<file path="config.mk">
export PLATFORM = ihp-sg13g2
export DESIGN_NAME = regfile_scoreboard
export DESIGN_NICKNAME = d
export VERILOG_FILES = /design/src/rtl/regfile_scoreboard.sv
export SDC_FILE = /design/constraint.sdc
export NUM_CORES = 1
export LEC_CHECK = 0
export BUFFER_PORTS_ARGS = -buffer_cell sg13g2_buf_2
export CAP_MARGIN = 40
export CORE_MARGIN = 24
export CORE_UTILIZATION = 30
export CTS_BUF_LIST = sg13g2_buf_2
export DETAILED_ROUTE_END_ITERATION = 8
export PLACE_DENSITY = 0.52
export SYNTH_ARGS = -nofsm -noshare
export SYNTH_HDL_FRONTEND = slang
export SYNTH_SLANG_ARGS = --single-unit
</file>
<file path="constraint.sdc">
create_clock -name clk -period 1.8 [get_ports clk]
set_input_delay 0.09 -clock clk [delete_from_list [all_inputs] [get_ports clk]]
set_output_delay 0.09 -clock clk [all_outputs]
set_load 0.03 [all_outputs]
</file>
<file path="src/rtl/regfile_scoreboard.sv">
// Parametrised register file with sequential clear, write-to-read bypass,
// hardwired zero register and a per-register pending-write scoreboard.
module regfile_scoreboard #(
  parameter int DATA_W   = 32,
  parameter int NUM_REGS = 32,
  parameter int ADDR_W   = 5,
  parameter int NUM_RD   = 2,
  parameter int ZERO_REG = 1
) (
  input  logic                     clk,
  input  logic                     reset,
  output logic                     ready,
  input  logic                     rd_en,
  input  logic [NUM_RD*ADDR_W-1:0] rd_addr,
  output logic [NUM_RD*DATA_W-1:0] rd_data,
  output logic                     rd_valid,
  output logic [NUM_RD-1:0]        rd_busy,
  input  logic                     we,
  input  logic [ADDR_W-1:0]        waddr,
  input  logic [DATA_W-1:0]        wdata,
  input  logic                     claim_en,
  input  logic [ADDR_W-1:0]        claim_addr,
  output logic [NUM_REGS-1:0]      busy_vec,
  output logic                     dbg_state
);

  typedef enum logic {S_CLEAR = 1'b0, S_RUN = 1'b1} state_t;

  localparam logic [ADDR_W-1:0] LAST_REG = ADDR_W'(NUM_REGS - 1);

  state_t                    state_q, state_d;
  logic [ADDR_W-1:0]         clr_cnt_q;
  logic [DATA_W-1:0]         regs [NUM_REGS];
  logic [NUM_REGS-1:0]       busy_q, busy_d;
  logic [NUM_RD*DATA_W-1:0]  rd_data_q, rd_data_d;
  logic [NUM_RD-1:0]         rd_busy_q, rd_busy_d;
  logic                      rd_valid_q;
  logic                      run, we_eff, claim_eff;

  assign run       = (state_q == S_RUN);
  assign we_eff    = run && we && !((ZERO_REG != 0) && (waddr == '0));
  assign claim_eff = run && claim_en && !((ZERO_REG != 0) && (claim_addr == '0));

  always_comb begin
    state_d = state_q;
    if (state_q == S_CLEAR && clr_cnt_q == LAST_REG) state_d = S_RUN;
  end

  // Claim is applied after the write so a same-edge claim keeps the bit set.
  always_comb begin
    busy_d = busy_q;
    if (we_eff)    busy_d[waddr]      = 1'b0;
    if (claim_eff) busy_d[claim_addr] = 1'b1;
  end

  for (genvar k = 0; k < NUM_RD; k++) begin : g_rd
    logic [ADDR_W-1:0] a;
    logic              is_zero, bypass;
    assign a       = rd_addr[k*ADDR_W +: ADDR_W];
    assign is_zero = (ZERO_REG != 0) && (a == '0);
    assign bypass  = we_eff && (waddr == a);
    assign rd_data_d[k*DATA_W +: DATA_W] = is_zero ? '0 : (bypass ? wdata : regs[a]);
    assign rd_busy_d[k] = !is_zero && !bypass && busy_q[a];
  end

  // Contents survive reset; only the clear sequence zeroes them.
  always_ff @(posedge clk) begin
    if (!reset) begin
      if (state_q == S_CLEAR) regs[clr_cnt_q] <= '0;
      else if (we_eff)        regs[waddr]     <= wdata;
    end
  end

  always_ff @(posedge clk) begin
    if (reset) begin
      state_q    <= S_CLEAR;
      clr_cnt_q  <= '0;
      busy_q     <= '0;
      rd_valid_q <= 1'b0;
      rd_data_q  <= '0;
      rd_busy_q  <= '0;
    end else begin
      state_q    <= state_d;
      busy_q     <= busy_d;
      rd_valid_q <= run && rd_en;
      if (state_q == S_CLEAR) clr_cnt_q <= clr_cnt_q + 1'b1;
      if (run && rd_en) begin
        rd_data_q <= rd_data_d;
        rd_busy_q <= rd_busy_d;
      end
    end
  end

  // rd_valid is a one-cycle strobe with no back-pressure: rd_data/rd_busy are
  // meaningful only in the cycle after an accepted rd_en, otherwise they hold.
  assign ready     = run;
  assign rd_valid  = rd_valid_q;
  assign rd_data   = rd_data_q;
  assign rd_busy   = rd_busy_q;
  assign busy_vec  = busy_q;
  assign dbg_state = state_q;

endmodule

</file>
==> results of run 1 <==
final timing paths:
path | to | slack, ns | cells after the start
worst max-delay path | rd_data[17]$_SDFFE_PP0P_ | -0.07 | 12
worst min-delay path | rd_data[19]$_SDFFE_PP0P_ | 0.19 | 6
worst max register to register | regs[4][13]$_DFFE_PP_ | 0.05 | 9
worst min register to register | regs[0][3]$_DFFE_PP_ | 0.30 | 1
repair_timing:
| item | in CTS | in global routing |
|---|---|---|
| setup endpoints to repair | 108 | 446 |
| hold endpoints to repair | 1103 | 103 |
| gates cloned | 0 | 0 |
| hold buffers | 126 | 26 |
| setup buffers | 5 | 2 |
| pin swaps | 2 | 2 |
| resized for setup | 3 | 39 |
cell families (layout without fill, tap and decap cells):
kind of cell	Yosys count	count (layout)	synth area share (%)
multiplexers	1686	1686	34.0
flip-flops	1128	1128	48.9
AND/OR/NAND/NOR	675	675	5.60
buffers and inverters	597	1803	7.13
AO/OA/AOI/OAI	434	434	4.15
XOR/XNOR	13	13	0.167
other	2	1135	0.0128
routing by layer:
metal	vias to the layer above	track usage (%)	routed length [um]
Metal1	21700	-	-
Metal2	21800	23.1	172000
Metal3	1234	15.2	145000
Metal4	16	0.259	12300
Metal5	-	0	171
registers in the layout (all words and copies together) (netlist names):
register and cells:
clr_cnt_q 5, rd_valid 1, regs 1024, rd_busy 2, dbg_state 1, busy_vec 31, rd_data 64
worst max-delay path: cells and delay by family:
family | cells | cell delay, ns
AOI/OAI and AO/OA | 4 | 0.34
xor gates and xnor gates | 1 | 0.19
buffers and inverters | 7 | 2.00
power breakdown:
group	switching (W)	internal (W)
clock network	0.00721	0.00463
registers	0.0000214	0.0337
logic	0.00170	0.00178
total	0.00893	0.0401
layout by cell type, fill, tap and decap left out, drive strengths merged, types with 12 or more instances in the layout:
master	Yosys	routed
o21ai	75	75
and2	57	57
mux4	395	395
and4	61	61
inv	25	161
nor3	41	41
nand2	200	200
xor2	12	12
dlygate4sd3	0	152
nor2b	54	54
a22oi	222	222
nand4	51	51
a21o	30	30
tiehi	1	1128
nand3	113	113
a21oi	62	62
nor2	54	54
mux2	1291	1291
nand2b	28	28
a221oi	45	45
buf	572	1490
dfrbpq	1128	1128
stage by stage:
stage          instance area (sq um)  hold slack, ns  worst slack, ns  TNS (ns)
3_3_place_gp                  128000           0.277           -0.385    -36.71
3_5_place_dp                  128000           0.278           -0.309    -16.51
5_1_grt                       135000        0.000346          -0.0413   -0.0828
4_1_cts                       134000         0.00758         0.000980         0
6_report                      135000           0.186          -0.0677    -0.261
2_1_floorplan                 121000           0.217            0.250         0
area by class of cell:
type	count	area, sq um
timing repair buffer	1241	17200
clock buffer	401	3640
fill	23000	238000
sequential	1128	55300
antenna	6	32.7
multi-input combinational	2808	49700
inverter	25	136
tie	1129	8190
clock inverter	136	800
==> run metrics, run 1 <==
vias in the first global route 46,900; maximum buffer depth of the clock tree 4; CTS Buf Count between 300 and 400; cell type with the largest total area after synthesis dfrbpq_1; final count of negative-setup-slack endpoints 8; Die Y-Extent 662 um; max-fanout violation count 2; First-pass DRT Iterations 5; Layout Skew about 0.077 ns; initial core utilization a little under a third; clock network latency to the later pin of the worst-skew pair 0.95 ns; Area growth syn-to-layout 19.4%; Final WS setup -0.0677 ns; run status finished, violations left; Warnings, synthesis 1; cell types with the largest area share after synthesis dfrbpq_1 (49%), mux2_1 (21%), mux4_1 (13%), a22oi_1 (2.1%), buf_8 (1.8%); H-tree level count 6; initial antenna violation count 14; global placer's final weighted congestion 0.484; total number of vias 44,700; Sinks on Clock Net 1,128; wire length per cell after detailed routing 48.0 um; core occupancy in the finished layout 36.2%; non-filler cells in the finished layout 6,874; number of top-level design ports 158; half-perimeter wire length after placement around 250 mm; peak per-stage delay on the critical path ~0.43 ns; unrepaired setup endpoints after global routing true; predominant post-synthesis flop cell dfrbpq_1; # nets final 6,756; critical path startpoint category primary input; startpoint-to-endpoint class of the critical path primary input to flop; Via-to-Cell Ratio roughly 6.5; Critical path origin waddr[2]; actual slew at the worst max-slew pin between 0.7 and 0.8 ns; Setup crit end kind flop; fraction of the yosys area taken by sequential cells 48.9%; combined global-route utilization of all metal layers 9.47%; Static Leak 15,700 nW; Hold Fails Final Rpt 0; max-slew violation count 0; remaining number of nets flagged by the antenna check after routing 0; die width 662 um; Inst Count DP around 6,200; Commonest cells post-synth mux2_1 (1,291), dfrbpq_1 (1,128), mux4_1 (395); clock-pin slew of the registers on the worst-case setup and hold paths 0.06 ns; data arrival at the endpoint of the critical path 2.64 ns; Tightest Hold Check Type primary input to flop; Max FO, Critical Path 8; total of buffers placed on input and output ports 156; standard cell core area approximately 370,000 sq um; Pwr Density between 300 and 400 nW/um^2; beginning of the worst register-to-register path dbg_state$_SDFFE_PP0P_; Post-Syn Area 113,000 sq um; startpoint of the tightest hold check path rd_addr[3]; Req. time, crit path 2.57 ns; final cycle utilization of the critical path 104%; TritonCTS clock tree done; wire length of the first global-routing pass 450 mm; Synth Instances 4,535; top-area cell type share of the netlist area about half; inserted tap cell count 0; average size of a mapped cell 24.9 sq um; Slew Limit Headroom ~69%; worst ir drop on vdd 7.73 mV; most frequent cell after synthesis mux2_1; Critical Path Slowest Stage Cell dlygate4sd3_1; number of maximum-capacitance violations 0; Die Area 438,000 sq um; Final Routed Wirelength ~330 mm; number of design-rule violations left by the first detailed-router iteration 2,879; total power ~0.049 W; CP most frequent cell dlygate4sd3_1; final period demand of the worst path 1.87 ns; remaining routing DRC violations 0; timing-limited maximum frequency roughly 540 MHz; number of rows in the core area between 150 and 200; register bit total from synthesis 1,128; pin count of the biggest net entering global routing 17; Netlist cell types 35; total global routing overflow 0; chain of cells forming the critical path dlygate4sd3_1 -> buf_2 -> dlygate4sd3_1 -> buf_1 -> xor2_1 -> a221oi_1 -> dlygate4sd3_1 -> a21oi_2 -> buf_8 -> o21ai_1 -> dlygate4sd3_1 -> o21ai_1; share of cells above drive strength 1 between 10% and 20%; Clock Root Buffer buf_2; violations in the final reports max-fanout violations, negative setup slack
Note: power is estimated with default switching activity, not from simulation.
==> run 2, diff against run 1 <==
Settings changed: SETUP_SLACK_MARGIN from default to 0.5.
==> run metrics, run 2 (synthesis results as in run 1) <==
wire length of the first global-routing pass 460 mm (was 450 mm); max reg flops 1,024 (unchanged); vias in the first global route 47,400 (was 46,900); Reg2Reg Capture Point regs[31][23]$_DFFE_PP_ (was regs[4][13]$_DFFE_PP_); initial core utilization 30.3% (unchanged); number of rows in the core area 161 (unchanged); total power 0.0494 W (was 0.0491 W); final count of negative-setup-slack endpoints 0 (was 8); initial antenna violation count 9 (was 14); Final WS setup 0.0590 ns (was -0.0677 ns); Setup crit end kind flop (unchanged); CTS Buf Count 361 (was 366); data arrival at the endpoint of the critical path 2.51 ns (was 2.64 ns); Layout Skew 0.0705 ns (was 0.0774 ns); Tightest Hold Check Type primary input to flop (unchanged); pre-CTS setup slack -0.186 ns (was -0.309 ns); Sinks on Clock Net 1,128 (unchanged); wire length per cell after detailed routing 48.1 um (was 48.0 um); worst min-delay path endpoint regs[0][23]$_DFFE_PP_ (was rd_data[19]$_SDFFE_PP0P_); Max FO, Critical Path 8 (unchanged); Via-to-Cell Ratio 6.53 (was 6.51); clock network latency to the later pin of the worst-skew pair 0.95 ns (about the same); total negative slack for setup checks 0 ns (was -0.261 ns); combined global-route utilization of all metal layers 9.72% (was 9.47%); max-fanout violation count 1 (was 2); standard cell core area 373,000 sq um (unchanged); share of cells above drive strength 1 21.9% (was 17.9%); depth of the worst register-to-register path 11 (was 9); global placer's final weighted congestion 0.468 (was 0.484); Clock Root Buffer buf_2 (unchanged); register with the most flip-flops regs (unchanged); # nets final 7,054 (was 6,756); most common cell after layout, fill and taps aside mux2_1 (unchanged); Pwr Density 337 nW/um^2 (was 364 nW/um^2); WHS 0.233 ns (was 0.186 ns); number of top-level design ports 158 (unchanged); Critical path origin dbg_state$_SDFFE_PP0P_ (was waddr[2]); half-perimeter wire length after placement 251 mm (about the same); Area growth syn-to-layout 30.0% (was 19.4%); final period demand of the worst path 1.74 ns (was 1.87 ns); startpoint-to-endpoint class of the critical path flop to flop (was primary input to flop); remaining routing DRC violations 0 (unchanged); Critical Path Slowest Stage Cell dfrbpq_2 (was dlygate4sd3_1); Hold Fails Final Rpt 0 (unchanged); maximum buffer depth of the clock tree 4 (unchanged); inserted tap cell count 0 (unchanged); chain of cells forming the critical path buf_2 -> nand2_2 -> nor2_2 -> buf_1 -> a22oi_1 -> buf_8 -> buf_1 -> nor3_2 -> buf_8 -> buf_16 -> mux2_1 (was dlygate4sd3_1 -> buf_2 -> dlygate4sd3_1 -> buf_1 -> xor2_1 -> a221oi_1 -> dlygate4sd3_1 -> a21oi_2 -> buf_8 -> o21ai_1 -> dlygate4sd3_1 -> o21ai_1); worst hold path stage count 9 (was 6); total global routing overflow 0 (unchanged); run status finished, violations left (unchanged); most used cells in the layout excluding fill and tap cells mux2_1 (1,291), tiehi (1,128), dfrbpq_1 (1,031), buf_2 (672), buf_1 (435) (was mux2_1 (1,291), tiehi (1,128), dfrbpq_1 (1,117), buf_2 (762), mux4_1 (395)); Req. time, crit path 2.57 ns (about the same); die width 662 um (unchanged); number of design-rule violations left by the first detailed-router iteration 3,258 (was 2,879); final cycle utilization of the critical path 96.7% (was 104%); Slew Limit Headroom 79.7% (was 68.7%); max-slew violation count 0 (unchanged); timing-limited maximum frequency 574 MHz (was 535 MHz); clock-pin slew of the registers on the worst-case setup and hold paths 0.07 ns (was 0.06 ns); total number of vias 46,800 (was 44,700); actual slew at the worst max-slew pin 0.510 ns (was 0.786 ns); violations in the final reports max-fanout violations (was max-fanout violations, negative setup slack); remaining number of nets flagged by the antenna check after routing 0 (unchanged); H-tree level count 6 (unchanged); Die Y-Extent 662 um (unchanged); Final Routed Wirelength 345 mm (was 330 mm); critical path startpoint category flop (was primary input); beginning of the worst register-to-register path dbg_state$_SDFFE_PP0P_ (unchanged); peak per-stage delay on the critical path 0.22 ns (was 0.43 ns); pin count of the biggest net entering global routing 17 (unchanged); Layout fillers 22,100 (was 23,000); number of maximum-capacitance violations 0 (unchanged); flop2flop setup slack 0.06 ns (was 0.05 ns); unrepaired setup endpoints after global routing true (unchanged); Die Area 438,000 sq um (unchanged); startpoint of the tightest hold check path reset (was rd_addr[3]); Static Leak 15,300 nW (was 15,700 nW); TritonCTS clock tree done (unchanged); First-pass DRT Iterations 5 (unchanged); worst ir drop on vdd 9.67 mV (was 7.73 mV); total of buffers placed on input and output ports 156 (unchanged)
-- run 2: layout make-up --
class                      count  area [sq um]  share of cell area (%)
antenna                        1          5.44                 0.00371
clock buffer                 401          3640                    2.48
clock inverter               133           766                   0.521
inverter                      25           142                  0.0964
multi-input combinational   2808         49900                    33.9
sequential                  1128         55400                    37.7
tie                         1129          8190                    5.58
timing repair buffer        1544         28800                    19.6
-- run 2: repair_timing --
action	CTS	global route
setup buffers	142	186
hold endpoints to repair	1128	92
hold buffers	112	28
pin swaps	32	59
endpoints found under the setup margin	1191	1211
gates resized for setup	401	649
-- run 2: routing by layer --
metal / global-route usage (%) / vias to the layer above / wire length, um
Metal3: 15.6 / 1587 / 151000
Metal5: 0 / - / 132
Metal1: - / 22300 / -
Metal2: 23.7 / 22900 / 179000
Metal4: 0.384 / 19 / 15000
-- run 2: critical path, delay by kind of cell (launching register included) --
family	cells	cell delay (ns)
AO/OA/AOI/OAI	1	0.10
AND/OR/NAND/NOR	3	0.38
buffers and inverters	6	0.74
multiplexers	1	0.16
flip-flops	1	0.22
-- run 2: report_power, final --
group	switching, W	internal (W)
logic	0.00179	0.00198
clock network	0.00731	0.00462
registers	0.0000227	0.0337
total	0.00912	0.0403
-- run 2: worst max-delay path by stage --
stage | to | slack (ns) | depth (start not counted)
6_report | regs[31][23]$_DFFE_PP_ | 0.06 | 11
5_1_grt | regs[31][16]$_DFFE_PP_ | -0.04 | 11
4_1_cts | dbg_state | 0.19 | 3
3_5_place_dp | rd_data[26]$_SDFFE_PP0P_ | -0.19 | 8
3_3_place_gp | rd_data[30]$_SDFFE_PP0P_ | -0.23 | 9
2_1_floorplan | regs[2][12]$_DFFE_PP_ | 0.33 | 11
-- run 2: stage by stage --
step           utilization [%]  cells  cell area, sq um
2_1_floorplan                -   5662            123000
3_3_place_gp              34.0   6163            127000
3_5_place_dp              34.0   6166            127000
4_1_cts                   37.3   6954            139000
5_1_grt                   39.3   7168            147000
6_report                  39.3   7169            147000
==> run 3, diff against run 2 <==
Settings changed: CELL_PAD_IN_SITES_DETAIL_PLACEMENT from default to 0, CELL_PAD_IN_SITES_GLOBAL_PLACEMENT from default to 1, PLACE_DENSITY 0.52 to 0.57.
==> run metrics, run 3 (synthesis results as in run 1) <==
total of buffers placed on input and output ports 156 (unchanged); max-fanout violation count 1 (unchanged); Tightest Hold Check Type primary input to flop (unchanged); Pwr Density 342 nW/um^2 (was 337 nW/um^2); max layer used Metal5 (unchanged); initial antenna violation count 4 (was 9); Static Leak 15,400 nW (was 15,300 nW); number of top-level design ports 158 (unchanged); non-filler cells in the finished layout 7,164 (was 7,169); wire length of the first global-routing pass 461 mm (was 460 mm); final period demand of the worst path 1.76 ns (was 1.74 ns); final count of negative-setup-slack endpoints 0 (unchanged); Sinks on Clock Net 1,128 (unchanged); Die Area 438,000 sq um (unchanged); Hold Fails Final Rpt 0 (unchanged); Die Y-Extent 662 um (unchanged); most used cells in the layout excluding fill and tap cells mux2_1 (1,291), tiehi (1,128), dfrbpq_1 (1,031), buf_2 (671), buf_1 (477) (was mux2_1 (1,291), tiehi (1,128), dfrbpq_1 (1,031), buf_2 (672), buf_1 (435)); diode count 0 (was 1); Inst Count DP 6,178 (was 6,166); wire length per cell after detailed routing 48.0 um (was 48.1 um); remaining routing DRC violations 0 (unchanged); combined global-route utilization of all metal layers 9.77% (was 9.72%); timing-limited maximum frequency 569 MHz (was 574 MHz); worst ir drop on vdd 7.15 mV (was 9.67 mV); # nets final 7,062 (was 7,054); data arrival at the endpoint of the critical path 2.54 ns (was 2.51 ns); remaining number of nets flagged by the antenna check after routing 0 (unchanged); inserted tap cell count 0 (unchanged); Clock Root Buffer buf_2 (unchanged); pin count of the biggest net entering global routing 17 (unchanged); Req. time, crit path 2.58 ns (was 2.57 ns); standard cell core area 373,000 sq um (unchanged); critical path startpoint category primary input (was flop); First-pass DRT Iterations 7 (was 5); register with the most flip-flops regs (unchanged); total number of vias 45,900 (was 46,800); clock network latency to the later pin of the worst-skew pair 0.97 ns (was 0.95 ns); clock-pin slew of the registers on the worst-case setup and hold paths 0.07 ns (about the same); wire length on Metal4 12.7 mm (was 15.0 mm); Area growth syn-to-layout 27.8% (was 30.0%); TritonCTS clock tree done (unchanged); Layout fillers 22,500 (was 22,100); run status finished, violations left (unchanged); detailed-routed wire length on Metal3 152 mm (was 151 mm); global placer's final weighted congestion 0.491 (was 0.468); final cycle utilization of the critical path 97.6% (was 96.7%); maximum buffer depth of the clock tree 4 (unchanged); vias in the first global route 47,400 (about the same); initial core utilization 30.3% (unchanged); Final Routed Wirelength 344 mm (was 345 mm); unrepaired setup endpoints after global routing true (unchanged); total power 0.0494 W (about the same); Layout Skew 0.0774 ns (was 0.0705 ns); Via-to-Cell Ratio 6.41 (was 6.53); core occupancy in the finished layout 38.7% (was 39.3%); share of cells above drive strength 1 20.9% (was 21.9%); depth of the worst register-to-register path 10 (was 11); violations in the final reports max-fanout violations (unchanged); Max FO, Critical Path 8 (unchanged); beginning of the worst register-to-register path dbg_state$_SDFFE_PP0P_ (unchanged); half-perimeter wire length after placement 255 mm (was 251 mm); footprint of the multi-input gates 49,800 sq um (was 49,900 sq um); number of rows in the core area 161 (unchanged); Reg2Reg Capture Point regs[17][26]$_DFFE_PP_ (was regs[31][23]$_DFFE_PP_); Setup crit end kind flop (unchanged); number of maximum-capacitance violations 0 (unchanged); flop2flop setup slack 0.12 ns (was 0.06 ns); CTS Buf Count 371 (was 361); worst min-delay path endpoint rd_data[19]$_SDFFE_PP0P_ (was regs[0][23]$_DFFE_PP_); Slew Limit Headroom 64.3% (was 79.7%); sum of routed wire segments on Metal2 178 mm (was 179 mm); startpoint of the tightest hold check path waddr[1] (was reset); H-tree level count 6 (unchanged); Critical path origin rd_addr[2] (was dbg_state$_SDFFE_PP0P_); max-slew violation count 0 (unchanged); most common cell after layout, fill and taps aside mux2_1 (unchanged); worst hold path stage count 8 (was 9); max reg flops 1,024 (unchanged); FF+latch area 55,400 sq um (unchanged); startpoint-to-endpoint class of the critical path primary input to flop (was flop to flop); actual slew at the worst max-slew pin 0.895 ns (was 0.510 ns); number of design-rule violations left by the first detailed-router iteration 2,942 (was 3,258); total global routing overflow 0 (unchanged); die width 662 um (unchanged)
## run 3: cell type report
cell class / count / share of cell area (%)
sequential: 1128 / 38.4
multi-input combinational: 2808 / 34.5
tie: 1129 / 5.67
timing repair buffer: 1542 / 18.3
inverter: 25 / 0.0942
clock buffer: 403 / 2.53
clock inverter: 129 / 0.521
## run 3: worst max-delay path, stage by stage
cell           delay [ns]
buf_2                0.07
dlygate4sd3_1        0.47
buf_8                0.13
buf_8                0.10
nor3_1               0.24
buf_1                0.20
buf_8                0.13
buf_8                0.10
buf_1                0.33
a21o_1               0.20
a221oi_1             0.07
a221oi_1             0.26
nand2b_1             0.12
## run 3: metrics by stage
step | hold WS [ns] | worst slack [ns] | cell area (sq um) | TNS, ns
2_1_floorplan | 0.217 | 0.332 | 123000 | 0
3_3_place_gp | 0.276 | -0.223 | 127000 | -3.93
3_5_place_dp | 0.279 | -0.482 | 127000 | -9.25
4_1_cts | 0.0216 | 0.167 | 139000 | 0
5_1_grt | 0.00139 | 0.0278 | 144000 | 0
6_report | 0.195 | 0.0432 | 144000 | 0
## run 3: worst max path at each step
| stage | end | slack, ns | depth (start not counted) |
|---|---|---|---|
| 6_report | rd_data[11]$_SDFFE_PP0P_ | 0.04 | 13 |
| 3_3_place_gp | rd_data[24]$_SDFFE_PP0P_ | -0.22 | 8 |
| 4_1_cts | rd_data[37] | 0.17 | 1 |
| 5_1_grt | rd_data[19] | 0.03 | 1 |
| 3_5_place_dp | rd_data[55]$_SDFFE_PP0P_ | -0.48 | 11 |
| 2_1_floorplan | regs[2][12]$_DFFE_PP_ | 0.33 | 11 |
## run 3: routing by layer
layer	up-vias	GRT usage, %
Metal2	22400	23.2
Metal1	22300	-
Metal5	-	0
Metal4	26	0.581
Metal3	1175	16.0
## run 3: power breakdown
group	internal, W	switching, W
combinational	0.00193	0.00177
clock	0.00463	0.00733
sequential	0.0337	0.0000231
## run 3: repair_timing
item,CTS,global route
setup buffers,144,157
pin swaps,31,18
resized for setup,417,418
hold buffers,115,38
setup endpoints to repair,1196,1206
endpoints found under the hold margin,1128,85
